$ cat src/rtl/raybox_buttons.sv
// Four-button front end: synchronizes and debounces K4..K1, then decodes
// movement or debug levels, with chord modes reached by opposing presses.
module raybox_buttons #(
  parameter int unsigned DEBOUNCE_CYCLES = 250000
) (
  input  logic       clk,
  input  logic       reset_n,
  input  logic [4:1] K_n,
  output logic       moveF,
  output logic       moveB,
  output logic       moveL,
  output logic       moveR,
  output logic       debugA,
  output logic       debugB,
  output logic       debugC,
  output logic       debugD,
  output logic [1:0] chord
);

  // state  | meaning
  // NORMAL | plain movement decode
  // CHORD1 | K2+K3 held; K4/K1 drive debugA/debugB
  // CHORD2 | K1+K4 held; K2/K3 drive debugC/debugD
  // DRAIN  | chord broken; outputs quiet until every button is released
  typedef enum logic [1:0] {
    NORMAL = 2'd0,
    CHORD1 = 2'd1,
    CHORD2 = 2'd2,
    DRAIN  = 2'd3
  } state_t;

  localparam int CW = $clog2(DEBOUNCE_CYCLES + 1);
  localparam logic [CW-1:0] CNT_LAST = CW'(DEBOUNCE_CYCLES - 1);

  logic [4:1]    sync1_q, sync2_q;
  logic [4:1]    stable_q;
  logic [CW-1:0] cnt_q [4:1];
  logic [4:1]    pressed;
  state_t        state_q, state_d;
  logic [7:0]    out_d, out_q;

  always_ff @(posedge clk or negedge reset_n) begin
    if (!reset_n) begin
      sync1_q <= 4'hF;
      sync2_q <= 4'hF;
    end else begin
      sync1_q <= K_n;
      sync2_q <= sync1_q;
    end
  end

  // A single matching sample clears the count, so bounces restart it and it
  // can never reach past DEBOUNCE_CYCLES-1.
  always_ff @(posedge clk or negedge reset_n) begin
    if (!reset_n) begin
      stable_q <= 4'hF;
      for (int i = 1; i <= 4; i++) cnt_q[i] <= '0;
    end else begin
      for (int i = 1; i <= 4; i++) begin
        if (sync2_q[i] == stable_q[i]) begin
          cnt_q[i] <= '0;
        end else if (cnt_q[i] == CNT_LAST) begin
          stable_q[i] <= ~stable_q[i];
          cnt_q[i]    <= '0;
        end else begin
          cnt_q[i] <= cnt_q[i] + CW'(1);
        end
      end
    end
  end

  assign pressed = ~stable_q;

  always_comb begin
    state_d = state_q;
    case (state_q)
      NORMAL: begin
        if (pressed[2] && pressed[3])      state_d = CHORD1;
        else if (pressed[1] && pressed[4]) state_d = CHORD2;
      end
      CHORD1: if (!(pressed[2] && pressed[3])) state_d = DRAIN;
      CHORD2: if (!(pressed[1] && pressed[4])) state_d = DRAIN;
      DRAIN:  if (pressed == 4'b0000)          state_d = NORMAL;
      default: state_d = NORMAL;
    endcase
  end

  // Outputs follow the next state so a mode change and its decode land together.
  // Bit order: {moveF, moveB, moveL, moveR, debugA, debugB, debugC, debugD}
  always_comb begin
    out_d = 8'h00;
    case (state_d)
      NORMAL:  out_d[7:4] = {pressed[4], pressed[1], pressed[3], pressed[2]};
      CHORD1:  out_d[3:2] = {pressed[4], pressed[1]};
      CHORD2:  out_d[1:0] = {pressed[2], pressed[3]};
      default: out_d = 8'h00;
    endcase
  end

  always_ff @(posedge clk or negedge reset_n) begin
    if (!reset_n) begin
      state_q <= NORMAL;
      out_q   <= 8'h00;
    end else begin
      state_q <= state_d;
      out_q   <= out_d;
    end
  end

  assign {moveF, moveB, moveL, moveR, debugA, debugB, debugC, debugD} = out_q;
  assign chord = state_q;

endmodule

$ cat config.mk
export PLATFORM = ihp-sg13g2
export DESIGN_NAME = raybox_buttons
export DESIGN_NICKNAME = d
export VERILOG_FILES = /design/src/rtl/raybox_buttons.sv
export SDC_FILE = /design/constraint.sdc
export NUM_CORES = 1
export LEC_CHECK = 0
export BUFFER_PORTS_ARGS = -buffer_cell sg13g2_buf_2
export CAP_MARGIN = 0
export CORE_MARGIN = 24
export CORE_UTILIZATION = 50
export CTS_CLUSTER_DIAMETER = 120
export CTS_CLUSTER_SIZE = 4
export DETAILED_ROUTE_END_ITERATION = 12
export PLACE_DENSITY = 0.72
export SLEW_MARGIN = 20
export SYNTH_ARGS = -nofsm -noshare
export SYNTH_HDL_FRONTEND = slang
export SYNTH_SLANG_ARGS = --single-unit
export TNS_END_PERCENT = 100
$ cat constraint.sdc
create_clock -name clk -period 1.05 [get_ports clk]
set_input_delay 0.0525 -clock clk [delete_from_list [all_inputs] [get_ports clk]]
set_output_delay 0.0525 -clock clk [all_outputs]
set_load 0.05 [all_outputs]
# Word level (Yosys, flattened, before mapping)
# Cells that the tools add are included.
word_totals:
  rom_bits: 0
  register_bits: 94
  memories: 0
  latchBits: 0
  word_cells: 64
  ram_bits: 0
  out_inout_bits: 10
classes:
  shifts: 0
  order_cmp: 0
  n_eq_ne: 13
  n_div: 0
  n_reduce_logical: 9
  add_sub_neg: 4
  n_mux: 17
  multipliers: 0
  bitwise: 9
ops:
  columns: ["operator", "n"]
  rows:
  - ["18-bit 2-to-1 mux", 8]
  - ["18-bit by 1-bit adder with 18-bit output (second input constant)", 4]
  - ["18-bit == test (second input constant)", 4]
  - ["2-bit 2-to-1 mux", 7]
  - ["1-bit inverter", 8]
  - ["2-bit case mux with 4 select lines", 1]
  - ["2-bit AND reduction", 4]
  - ["2-bit == test (second input constant)", 3]
  - ["1-bit == test", 4]
  - ["2-bit by 1-bit == test with 1-bit output (second input constant)", 2]
  - ["2-bit zero test", 2]
  - ["4-bit zero test", 1]
  - ["4-bit 2-to-1 mux", 1]
  - ["4-bit inverter", 1]
  - ["1-bit logical AND", 2]

# Longest topological paths before layout
# Gate-level depths: netlist (run 1).
logic_depth:
  word_depth: 7
  ltp_mapped: 7
  ltp_nobuf: 4

# Worst setup path after synthesis (run 1)
# No wires, ideal clock.
synth_path:
  path_kind: "register -> register"
  start: "reg cnt_q[54] (netlist bit)"
  end: "reg cnt_q[70] (netlist bit)"
  path_buffers: 1
  arrival_time_ns: 0.951
  path_slack_ns: -0.022
  path_stages_with_launch: 6
  synth_period_minus_slack_ns: 1.072
  required_time_ns: 0.929
  cell_sequence: "dfrbpq_1 > buf_8 > nand4_1 > or4_1 > or3_1 > a21oi_2"
synth_via:
  elab_chain_len: 3
  word_cells_on_any_way: 4
synth_lines:
  columns: ["item", "line", "rtl"]
  rows:
  - ["start: declaration", "37", "logic [CW-1:0] cnt_q [4:1];"]
  - ["start signal: indexed assignment", "66", "cnt_q[i] <= cnt_q[i] + CW'(1);"]
  - ["18-bit by 1-bit adder with 18-bit output or 18-bit == test (tied branches)", "66, 62", null]
  - ["18-bit 2-to-1 mux (*)", "62", "end else if (cnt_q[i] == CNT_LAST) begin"]
  - ["18-bit 2-to-1 mux (*)", "60", "if (sync2_q[i] == stable_q[i]) begin"]
# Every way passes the cells marked *; elsewhere a longest branch is shown, timed or not.
# A chain may end at the register's enable or synchronous reset.

# Final worst setup path (run 1)
layout_path:
  start: "reg cnt_q[28] (netlist bit)"
  end: "reg cnt_q[29] (netlist bit)"
# Same word-level chain as after synthesis.

==> results of run 1 <==
kinds of logic after synthesis:
| logic type | count (synthesis) | synth area share, % |
|---|---|---|
| AO/OA/AOI/OAI | 44 | 4.93 |
| multiplexers | 5 | 1.10 |
| XOR/XNOR | 54 | 9.47 |
| flip-flops | 94 | 55.6 |
| AND/OR/NAND/NOR | 207 | 23.6 |
| buffers and inverters | 59 | 5.28 |
synthesized netlist by cell type, drive strengths merged:
| cell | instances |
|---|---|
| o21ai | 25 |
| nand3 | 28 |
| or3 | 10 |
| or4 | 7 |
| xnor2 | 30 |
| mux2 | 5 |
| and2 | 5 |
| buf | 35 |
| or2 | 1 |
| nand4 | 22 |
| nor3 | 7 |
| dfrbpq | 94 |
| nor4 | 16 |
| nand3b | 5 |
| a22oi | 2 |
| a21oi | 17 |
| nand2 | 19 |
| nor2 | 68 |
| xor2 | 24 |
| nor2b | 8 |
| and4 | 5 |
| and3 | 6 |
| inv | 24 |
metal layers:
layer / track usage, % / share of wire [%] / vias up
Metal5: 0 / 0 / -
Metal4: 0.0290 / 2.6 / 0
Metal3: 8.15 / 41 / 71
Metal2: 13.8 / 56 / 1505
Metal1: - / - / 1863
timing repair:
action | CTS | global route
pin swaps | 6 | 35
setup buffers | 5 | 15
endpoints found under the setup margin | 7 | 46
resized for setup | 3 | 55
hold buffers | 5 | 0
hold endpoints to repair | 7 | 0
worst paths after layout:
| check | from | endpoint | slack, ns | cells after the start |
|---|---|---|---|---|
| max in group asynchronous | reset_n | cnt_q[15] | 0.24 | 5 |
| worst max-delay path | cnt_q[28] | cnt_q[29] | -0.05 | 5 |
| worst min register to register | sync1_q[4] | sync2_q[4] | 0.19 | 0 |
| worst max register to register | cnt_q[28] | cnt_q[29] | -0.05 | 5 |
| min in group asynchronous | reset_n | cnt_q[14] | 0.32 | 2 |
| worst min-delay path | K_n[4] | sync1_q[4] | 0.19 | 3 |
metrics by stage:
step	setup slack (ns)	area (sq um)	hold WS [ns]	setup TNS, ns
after floorplan	0.0138	8280	0.103	0
after global placement	0.0278	8750	0.162	0
after detailed placement	-0.0316	8760	0.162	-0.0689
after CTS	0.00105	9290	0.172	0
after global routing	-0.0741	9630	0.167	-0.645
final	-0.0467	9630	0.187	-0.120
sequential cells by signal, indices dropped and copies added, names as in the netlist:
| name | cells |
|---|---|
| chord | 2 |
| sync2_q | 4 |
| cnt_q | 72 |
| sync1_q | 4 |
| out_q | 8 |
| stable_q | 4 |
power by group:
group / switching, mW / internal, mW
Sequential: 0.0198 / 4.89
Clock: 0.837 / 1.15
Combinational: 0.113 / 0.0760
Total: 0.969 / 6.12
worst register-to-register path, stage by stage (launching register included):
cell and delay (ns):
sg13g2_dfrbpq_2 0.21, sg13g2_nand4_1 0.22, sg13g2_or4_1 0.31, sg13g2_buf_1 0.10
sg13g2_xor2_1 0.10, sg13g2_nor2_1 0.05
final cells by class:
| cell class | instances | area [sq um] | share of cell area (%) |
|---|---|---|---|
| Inverter | 24 | 131 | 1.36 |
| Clock buffer | 17 | 392 | 4.07 |
| Clock inverter | 2 | 10.9 | 0.113 |
| Timing Repair Buffer | 124 | 1060 | 11.0 |
| Multi-Input combinational cell | 310 | 3390 | 35.2 |
| Sequential cell | 94 | 4650 | 48.3 |
==> results.cfg, run 1 <==
[synth]
total_of_flip_flops_plus_latches_after_synthesis = 94
synthesis.instances = 463
ys.warnings.count = 1
synthesis.nets = 469
ys_types = 28
synth_area_leader_cell = sg13g2_dfrbpq_1
synth-seq-area-share_pct = 55.6
synth.area.top_cells = sg13g2_dfrbpq_1, sg13g2_nor2_1, sg13g2_xnor2_1
postSynthAreaPerCell_sq_um = 17.9
yosysTopAreaCellShare_pct = 55.6
mappedNetlistArea_sq_um = 8280

[clock_tree]
clock_tree_from_tritoncts = built
clock_tree.buffer_depth = 2
cts_max_level = 4
cts-buffers-inserted = 17
worst_skew_pair.late_latency_ns = 0.33
clkSlewWorstSetupHoldPaths_ns = 0.03
clk_root_buffer_cell = sg13g2_buf_4
numClockSinks = 94

[global_route]
grt_max_degree = 17
globalRouteTotalUtil_pct = 5.33
overflow = 0
initial_antenna_violation_count = 0
grt_pass1_vias = 3467
grt_first_pass_wirelength_microns = 19700

[setup_path]
worst-path-max-fanout = 5
cp-start-kind = flop
worst_setup_path_end_kind = flop
cp_cell_sequence = nand4_1 -> or4_1 -> buf_1 -> xor2_1 -> nor2_1
path_delay_family = simple AND/OR/NAND/NOR gates
critPathRequiredTime_ns = 1.26
cpPeakStageDelay_ns = 0.31
timing.critical_path.arrival_ns = 1.31
critPathSlowestCell = sg13g2_or4_1
critical_path_class = reg2reg
worstPathBufferInverterCount = 1

[timing]
clock-skew-final_ns = 0.00341
final_critical_path_setup_slack_ns = -0.0467
worst_slew_margin_rel_pct = 90.2
final-hold-violation-count = 0
worst_pin_slew_ns = 0.246
final-max-slew-violation-count = 0
fin_crit_ns = 1.10
setup_viol = 4
fanout_violations = 1
rsz0062_at_grt = yes
max_fclk_mhz = 912
final_min_period_over_clock_period_pct = 104

[status]
failed_checks = fanout limit, setup timing
run_status = finished with violations

[floorplanning]
floorplan.io_pins = 16
floorplan.tapcells = 0
height_of_the_die_microns = 177
effective_utilization_at_floorplan_pct = 51.6
core.rowCount = 33
die-width_microns = 177
core_sq_um = 16000
floorplan.die_area_sq_um = 31200

[final_layout]
final_cells = 571
areaGrowthSynthToFinish_pct = 16.3
fin_util_pct = 60.0
final_net_count = 577
fillCellCount = 818
mostFrequentLayoutCells = sg13g2_buf_1, sg13g2_dfrbpq_1, sg13g2_nor2_1, sg13g2_buf_2, sg13g2_xnor2_1
n_diodes = 0
mostFrequentLayoutCell = sg13g2_buf_1
share_of_post_route_cells_with_drive_strength_above_1_pct = 19.8

[power]
leakage_nw = 452
power_density_nw_per_um2 = 736
peakVddDrop_mv = 12.8
totalPowerFinal_mw = 7.09

[route]
drt-initial-drc-count = 109
route.final.wire_length_microns = 12000
detailroute.wirelength.metal3_microns = 4930
via_count = 3439
wl_per_cell_microns = 21.1
detail_route.wirelength.metal2_microns = 6790
dr_wl_metal4_microns = 318
residual_drc = 0
drtAntennaViolNets = 0
first_pass_drt_iterations = 4
post_drt_via_cell_ratio = 6.02

[worst_hold_path]
hold_path.class = in2reg

[placement]
placedCellCount = 527
port_buffers = 15
gpl.final_weighted_congestion = 0.484
dp_hpwl_microns = 8740

[job]
timing.max_cap.violations = 0
Power figures use the tool's default switching activity.
==> inputs of run 2 (changes only) <==
--- a/config.mk
+++ b/config.mk
@@ -12,7 +12,7 @@
 export CTS_CLUSTER_DIAMETER = 120
 export CTS_CLUSTER_SIZE = 4
 export DETAILED_ROUTE_END_ITERATION = 12
-export PLACE_DENSITY = 0.72
+export PLACE_DENSITY = 0.69
 export SLEW_MARGIN = 20
 export SYNTH_ARGS = -nofsm -noshare
 export SYNTH_HDL_FRONTEND = slang
==> constraint.sdc (replaced) <==
create_clock -name clk -period 1.1 [get_ports clk]
set_input_delay 0.055 -clock clk [delete_from_list [all_inputs] [get_ports clk]]
set_output_delay 0.055 -clock clk [all_outputs]
set_load 0.05 [all_outputs]
==> results.cfg, run 2 (synthesized netlist as in run 1, its figures left out) <==
[timing]
final-max-slew-violation-count = 0
hold-worst-slack_ns = 0.188
max_fclk_mhz = 928
final-hold-violation-count = 0
fanout_violations = 1
setup-tns-final_ns = 0
worst_slew_margin_rel_pct = 90.1
worst_pin_slew_ns = 0.248
clock-skew-final_ns = 0.00598
rsz0062_at_grt = yes
final_min_period_over_clock_period_pct = 98.0
fin_crit_ns = 1.08
setup_viol = 0

[final_layout]
fillCellCount = 837
reg_top3 = cnt_q: 72 flops, out_q: 8 flops
final_net_count = 557
areaGrowthSynthToFinish_pct = 12.9
largest_register_ff_count = 72
share_of_post_route_cells_with_drive_strength_above_1_pct = 13.2
final_cell_area_sq_um = 9350
n_diodes = 0
registers.top_by_ff_count = cnt_q
mostFrequentLayoutCells = sg13g2_dfrbpq_1, sg13g2_nor2_1, sg13g2_buf_1, sg13g2_buf_2, sg13g2_xnor2_1
mostFrequentLayoutCell = sg13g2_dfrbpq_1

[setup_path]
cp_cell_sequence = nand3_1 -> buf_4 -> or4_1 -> or3_1 -> a21oi_2
timing.critical_path.arrival_ns = 1.29
cpPeakStageDelay_ns = 0.25
cp-start-kind = flop
worst_setup_path_end_kind = flop
critical_path_class = reg2reg
worst-path-max-fanout = 5
critPathSlowestCell = sg13g2_or4_1
path_delay_family = simple AND/OR/NAND/NOR gates
critPathRequiredTime_ns = 1.31
worstPathBufferInverterCount = 1

[floorplanning]
effective_utilization_at_floorplan_pct = 51.6
core.rowCount = 33
floorplan.io_pins = 16
height_of_the_die_microns = 177
core_sq_um = 16000
die-width_microns = 177
floorplan.tapcells = 0
floorplan.die_area_sq_um = 31200

[power]
totalPowerFinal_mw = 6.77
power_density_nw_per_um2 = 724
internal_power_mw = 5.83
combinational_fraction_of_design_power_pct = 2.6
peakVddDrop_mv = 6.77
leakage_nw = 466
p_sw_mw = 0.934
p_seq_share_pct = 69.2
power_switching_share_pct = 13.8
clockPowerShare_pct = 28.2

[global_route]
initial_antenna_violation_count = 0
overflow = 0
grt_first_pass_wirelength_microns = 19600
globalRouteTotalUtil_pct = 5.31
grt_max_degree = 17
grt_pass1_vias = 3457

[route]
drt-initial-drc-count = 149
wl_per_cell_microns = 21.3
first_pass_drt_iterations = 4
route.final.wire_length_microns = 11700
via_count = 3386
residual_drc = 0
post_drt_via_cell_ratio = 6.15
drtAntennaViolNets = 0

[placement]
placement.cell_area_sq_um = 8640
port_buffers = 15
gpl.final_weighted_congestion = 0.495
dp_hpwl_microns = 8580

[clock_tree]
clkSlewWorstSetupHoldPaths_ns = 0.04
clock_tree.buffer_depth = 2
cts-buffers-inserted = 17
numClockSinks = 94
cts_max_level = 4
clk_root_buffer_cell = sg13g2_buf_4
worst_skew_pair.late_latency_ns = 0.33
clock_tree_from_tritoncts = built

[job]
timing.max_cap.violations = 0

[worst_hold_path]
hold_path.class = in2reg

[status]
run_status = finished with violations
failed_checks = fanout limit
==> run 2: cell types whose count changed in the layout (fill, tap and decap cells not counted), sizes merged <==
cell	change
buf	-20
==> run 2: power groups by stage <==
stage	sequential [mW]	combinational [mW]	clock [mW]
after floorplan	4.73	0.0722	0
after global placement	4.73	0.159	0
after detailed placement	4.73	0.164	0
after CTS	4.68	0.176	1.95
after global routing	4.69	0.195	2.08
final	4.69	0.174	1.91
==> run 2: final timing paths <==
check                      startpoint         end  slack [ns]  cells past startpoint
max                          cnt_q[5]   cnt_q[16]        0.02                      5
min                            K_n[4]  sync1_q[4]        0.19                      3
max reg2reg                  cnt_q[5]   cnt_q[16]        0.02                      5
min reg2reg                sync1_q[3]  sync2_q[3]        0.19                      0
max in group asynchronous     reset_n   cnt_q[43]        0.38                      4
min in group asynchronous     reset_n    cnt_q[2]        0.32                      2
==> run 2: cell type report <==
type / instances / area (sq um) / share of cell area [%]
flip-flops and latches: 94 / 4620 / 49.4
multi-input cells: 310 / 3300 / 35.3
repair buffers: 104 / 893 / 9.55
clock buffers: 17 / 392 / 4.19
inverters: 24 / 131 / 1.40
clock inverters: 2 / 10.9 / 0.116
==> run 2: routing by layer <==
metal	global-route usage [%]	wire [microns]	up-vias
Metal3	8.53	5120	63
Metal2	13.1	6270	1502
Metal5	0	0	-
Metal1	-	-	1821
Metal4	0.145	333	0
==> run 2: per-stage QoR <==
| stage | utilization (%) | instances | worst slack, ns |
|---|---|---|---|
| 2_1_floorplan | - | 463 | 0.0276 |
| 3_3_place_gp | 53.9 | 513 | 0.0653 |
| 3_5_place_dp | 53.9 | 513 | 0.0194 |
| 4_1_cts | 56.9 | 537 | 0.00120 |
| 5_1_grt | 58.2 | 551 | -0.0321 |
| 6_report | 58.2 | 551 | 0.0224 |
==> run 2: what timing repair did <==
item                       4_1_cts  5_1_grt
gates resized for setup          1       22
hold endpoints to repair         5        0
setup endpoints to repair        1       36
hold buffers                     5        0
pin swaps                        2       23
setup buffers                    0       14
==> run 2: worst register-to-register path, stage by stage (launching register included) <==
cell and delay, ns:
sg13g2_dfrbpq_1 0.24, sg13g2_nand3_1 0.11, sg13g2_buf_4 0.11, sg13g2_or4_1 0.25, sg13g2_or3_1 0.18, sg13g2_a21oi_2 0.07
==> inputs of run 3 (changes only) <==
--- a/config.mk
+++ b/config.mk
@@ -12,6 +12,7 @@
 export CTS_CLUSTER_DIAMETER = 120
 export CTS_CLUSTER_SIZE = 4
 export DETAILED_ROUTE_END_ITERATION = 12
+export GPL_TIMING_DRIVEN = 0
 export PLACE_DENSITY = 0.69
 export SLEW_MARGIN = 20
 export SYNTH_ARGS = -nofsm -noshare
==> results.cfg, run 3 (synthesized netlist as in run 1, its figures left out) <==
[power]
combinational_fraction_of_design_power_pct = 2.5
p_sw_mw = 0.930
leakage_nw = 465
power_density_nw_per_um2 = 719
p_seq_share_pct = 69.4
peakVddDrop_mv = 6.17
internal_power_mw = 5.84
power_switching_share_pct = 13.7
clockPowerShare_pct = 28.1

[final_layout]
reg_top3 = cnt_q: 72 flops, out_q: 8 flops
mostFrequentLayoutCells = sg13g2_dfrbpq_1, sg13g2_nor2_1, sg13g2_buf_1, sg13g2_xnor2_1, sg13g2_nand3_1
final_net_count = 553
final_cell_area_sq_um = 9420
n_diodes = 0
fillCellCount = 821
largest_register_ff_count = 72
final_cells = 547
areaGrowthSynthToFinish_pct = 13.8
share_of_post_route_cells_with_drive_strength_above_1_pct = 16.6
registers.top_by_ff_count = cnt_q
mostFrequentLayoutCell = sg13g2_dfrbpq_1

[route]
wl_per_cell_microns = 22.1
route.final.wire_length_microns = 12100
drt-initial-drc-count = 190
drtAntennaViolNets = 0
first_pass_drt_iterations = 4
residual_drc = 0
via_count = 3452
post_drt_via_cell_ratio = 6.31

[timing]
final-max-slew-violation-count = 0
final_min_period_over_clock_period_pct = 98.6
max_fclk_mhz = 922
fin_crit_ns = 1.08
worst_slew_margin_rel_pct = 90.3
rsz0062_at_grt = yes
final-hold-violation-count = 0
worst_pin_slew_ns = 0.242
hold-worst-slack_ns = 0.187
setup-tns-final_ns = 0
clock-skew-final_ns = 0.00563
setup_viol = 0
fanout_violations = 1

[status]
failed_checks = fanout limit
run_status = finished with violations

[clock_tree]
clock_tree_from_tritoncts = built
numClockSinks = 94
clk_root_buffer_cell = sg13g2_buf_4
cts_max_level = 4
worst_skew_pair.late_latency_ns = 0.33
clock_tree.buffer_depth = 2
cts-buffers-inserted = 17
clkSlewWorstSetupHoldPaths_ns = 0.03

[global_route]
initial_antenna_violation_count = 0
grt_first_pass_wirelength_microns = 19500
grt_max_degree = 17
overflow = 0
globalRouteTotalUtil_pct = 5.24
grt_pass1_vias = 3335

[setup_path]
cp-start-kind = flop
r2r-start = cnt_q[54]
reg2regPathDepth = 6
timing.critical_path.arrival_ns = 1.30
rrSetupSlack_ns = 0.02
cpPeakStageDelay_ns = 0.26
worst-path-max-fanout = 5
critical_path_class = reg2reg
worstPathBufferInverterCount = 2
critPathSlowestCell = sg13g2_or4_1
cp_cell_sequence = buf_8 -> nand4_1 -> buf_4 -> or4_1 -> o21ai_1 -> a21oi_2
destination_of_the_worst_register_to_register_timing_path = cnt_q[70]
path_delay_family = simple AND/OR/NAND/NOR gates
critPathRequiredTime_ns = 1.31
worst_setup_path_end_kind = flop

[floorplanning]
effective_utilization_at_floorplan_pct = 51.6
floorplan.io_pins = 16
floorplan.tapcells = 0
height_of_the_die_microns = 177
floorplan.die_area_sq_um = 31200
die-width_microns = 177
core_sq_um = 16000
core.rowCount = 33

[worst_hold_path]
hold_path.class = in2reg
min_to = sync1_q[1]
worst_hold_path.num_cells = 3
worst_hold_startpoint = K_n[1]

[placement]
port_buffers = 15
gpl.final_weighted_congestion = 0.494
placedCellCount = 501
dp_hpwl_microns = 8330
placement.cell_area_sq_um = 8580

[job]
timing.max_cap.violations = 0
-- run 3: changes by cell type in the layout (fill, tap and decap cells not counted), sizes merged --
cell         previous run  this run
buf                   116       113
dlygate4sd3             5         4
-- run 3: tightest hold or removal path, delay by kind of cell --
family   cells  cell delay [ns]
buf+inv      3             0.43
-- run 3: final cells by class --
cell class	count	area [sq um]	area share, %
plain buffers	23	229	2.43
clock buffers	17	392	4.16
clock inverters	2	10.9	0.116
inverters	24	131	1.39
multi-input cells	310	3320	35.2
flip-flops and latches	94	4650	49.4
repair buffers	77	688	7.30
-- run 3: what timing repair did --
| item | 4_1_cts | 5_1_grt |
|---|---|---|
| pin swaps | 9 | 31 |
| gates resized for setup | 17 | 36 |
| hold buffers | 4 | 0 |
| endpoints found under the hold margin | 4 | 0 |
| cloned | 0 | 0 |
| setup buffers | 5 | 30 |
| setup endpoints to repair | 30 | 56 |
-- run 3: per-layer routing --
metal | vias up | GRT usage (%) | routed length [microns]
Metal5 | - | 0 | 0
Metal4 | 0 | 0 | 181
Metal3 | 42 | 8.14 | 5190
Metal2 | 1593 | 13.4 | 6710
Metal1 | 1817 | - | -
-- run 3: how the worst max path moves through the flow --
stage               from  slack, ns   endpoint  cells past startpoint
5_1_grt        cnt_q[37]      -0.02  cnt_q[52]                      6
4_1_cts        cnt_q[58]      0.005  cnt_q[70]                      6
3_5_place_dp   cnt_q[36]      -0.13  cnt_q[53]                      8
3_3_place_gp     reset_n      -0.36  cnt_q[32]                      1
2_1_floorplan  cnt_q[54]       0.03  cnt_q[70]                      5
6_report       cnt_q[54]       0.02  cnt_q[70]                      6
-- run 3: power groups by stage --
stage,clock (mW),combinational (mW),sequential [mW]
4_1_cts,1.96,0.164,4.69
2_1_floorplan,0,0.0722,4.73
6_report,1.90,0.169,4.70
5_1_grt,2.08,0.190,4.70
3_5_place_dp,0,0.156,4.74
3_3_place_gp,0,0.133,4.74
-- run 3: per-stage QoR --
| step | total power, mW | util [%] | worst slack [ns] |
|---|---|---|---|
| 2_1_floorplan | 4.80 | - | 0.0276 |
| 3_3_place_gp | 4.87 | 52.4 | -0.364 |
| 3_5_place_dp | 4.89 | 53.5 | -0.127 |
| 4_1_cts | 6.81 | 56.9 | 0.00533 |
| 5_1_grt | 6.97 | 58.7 | -0.0249 |
| 6_report | 6.77 | 58.7 | 0.0150 |
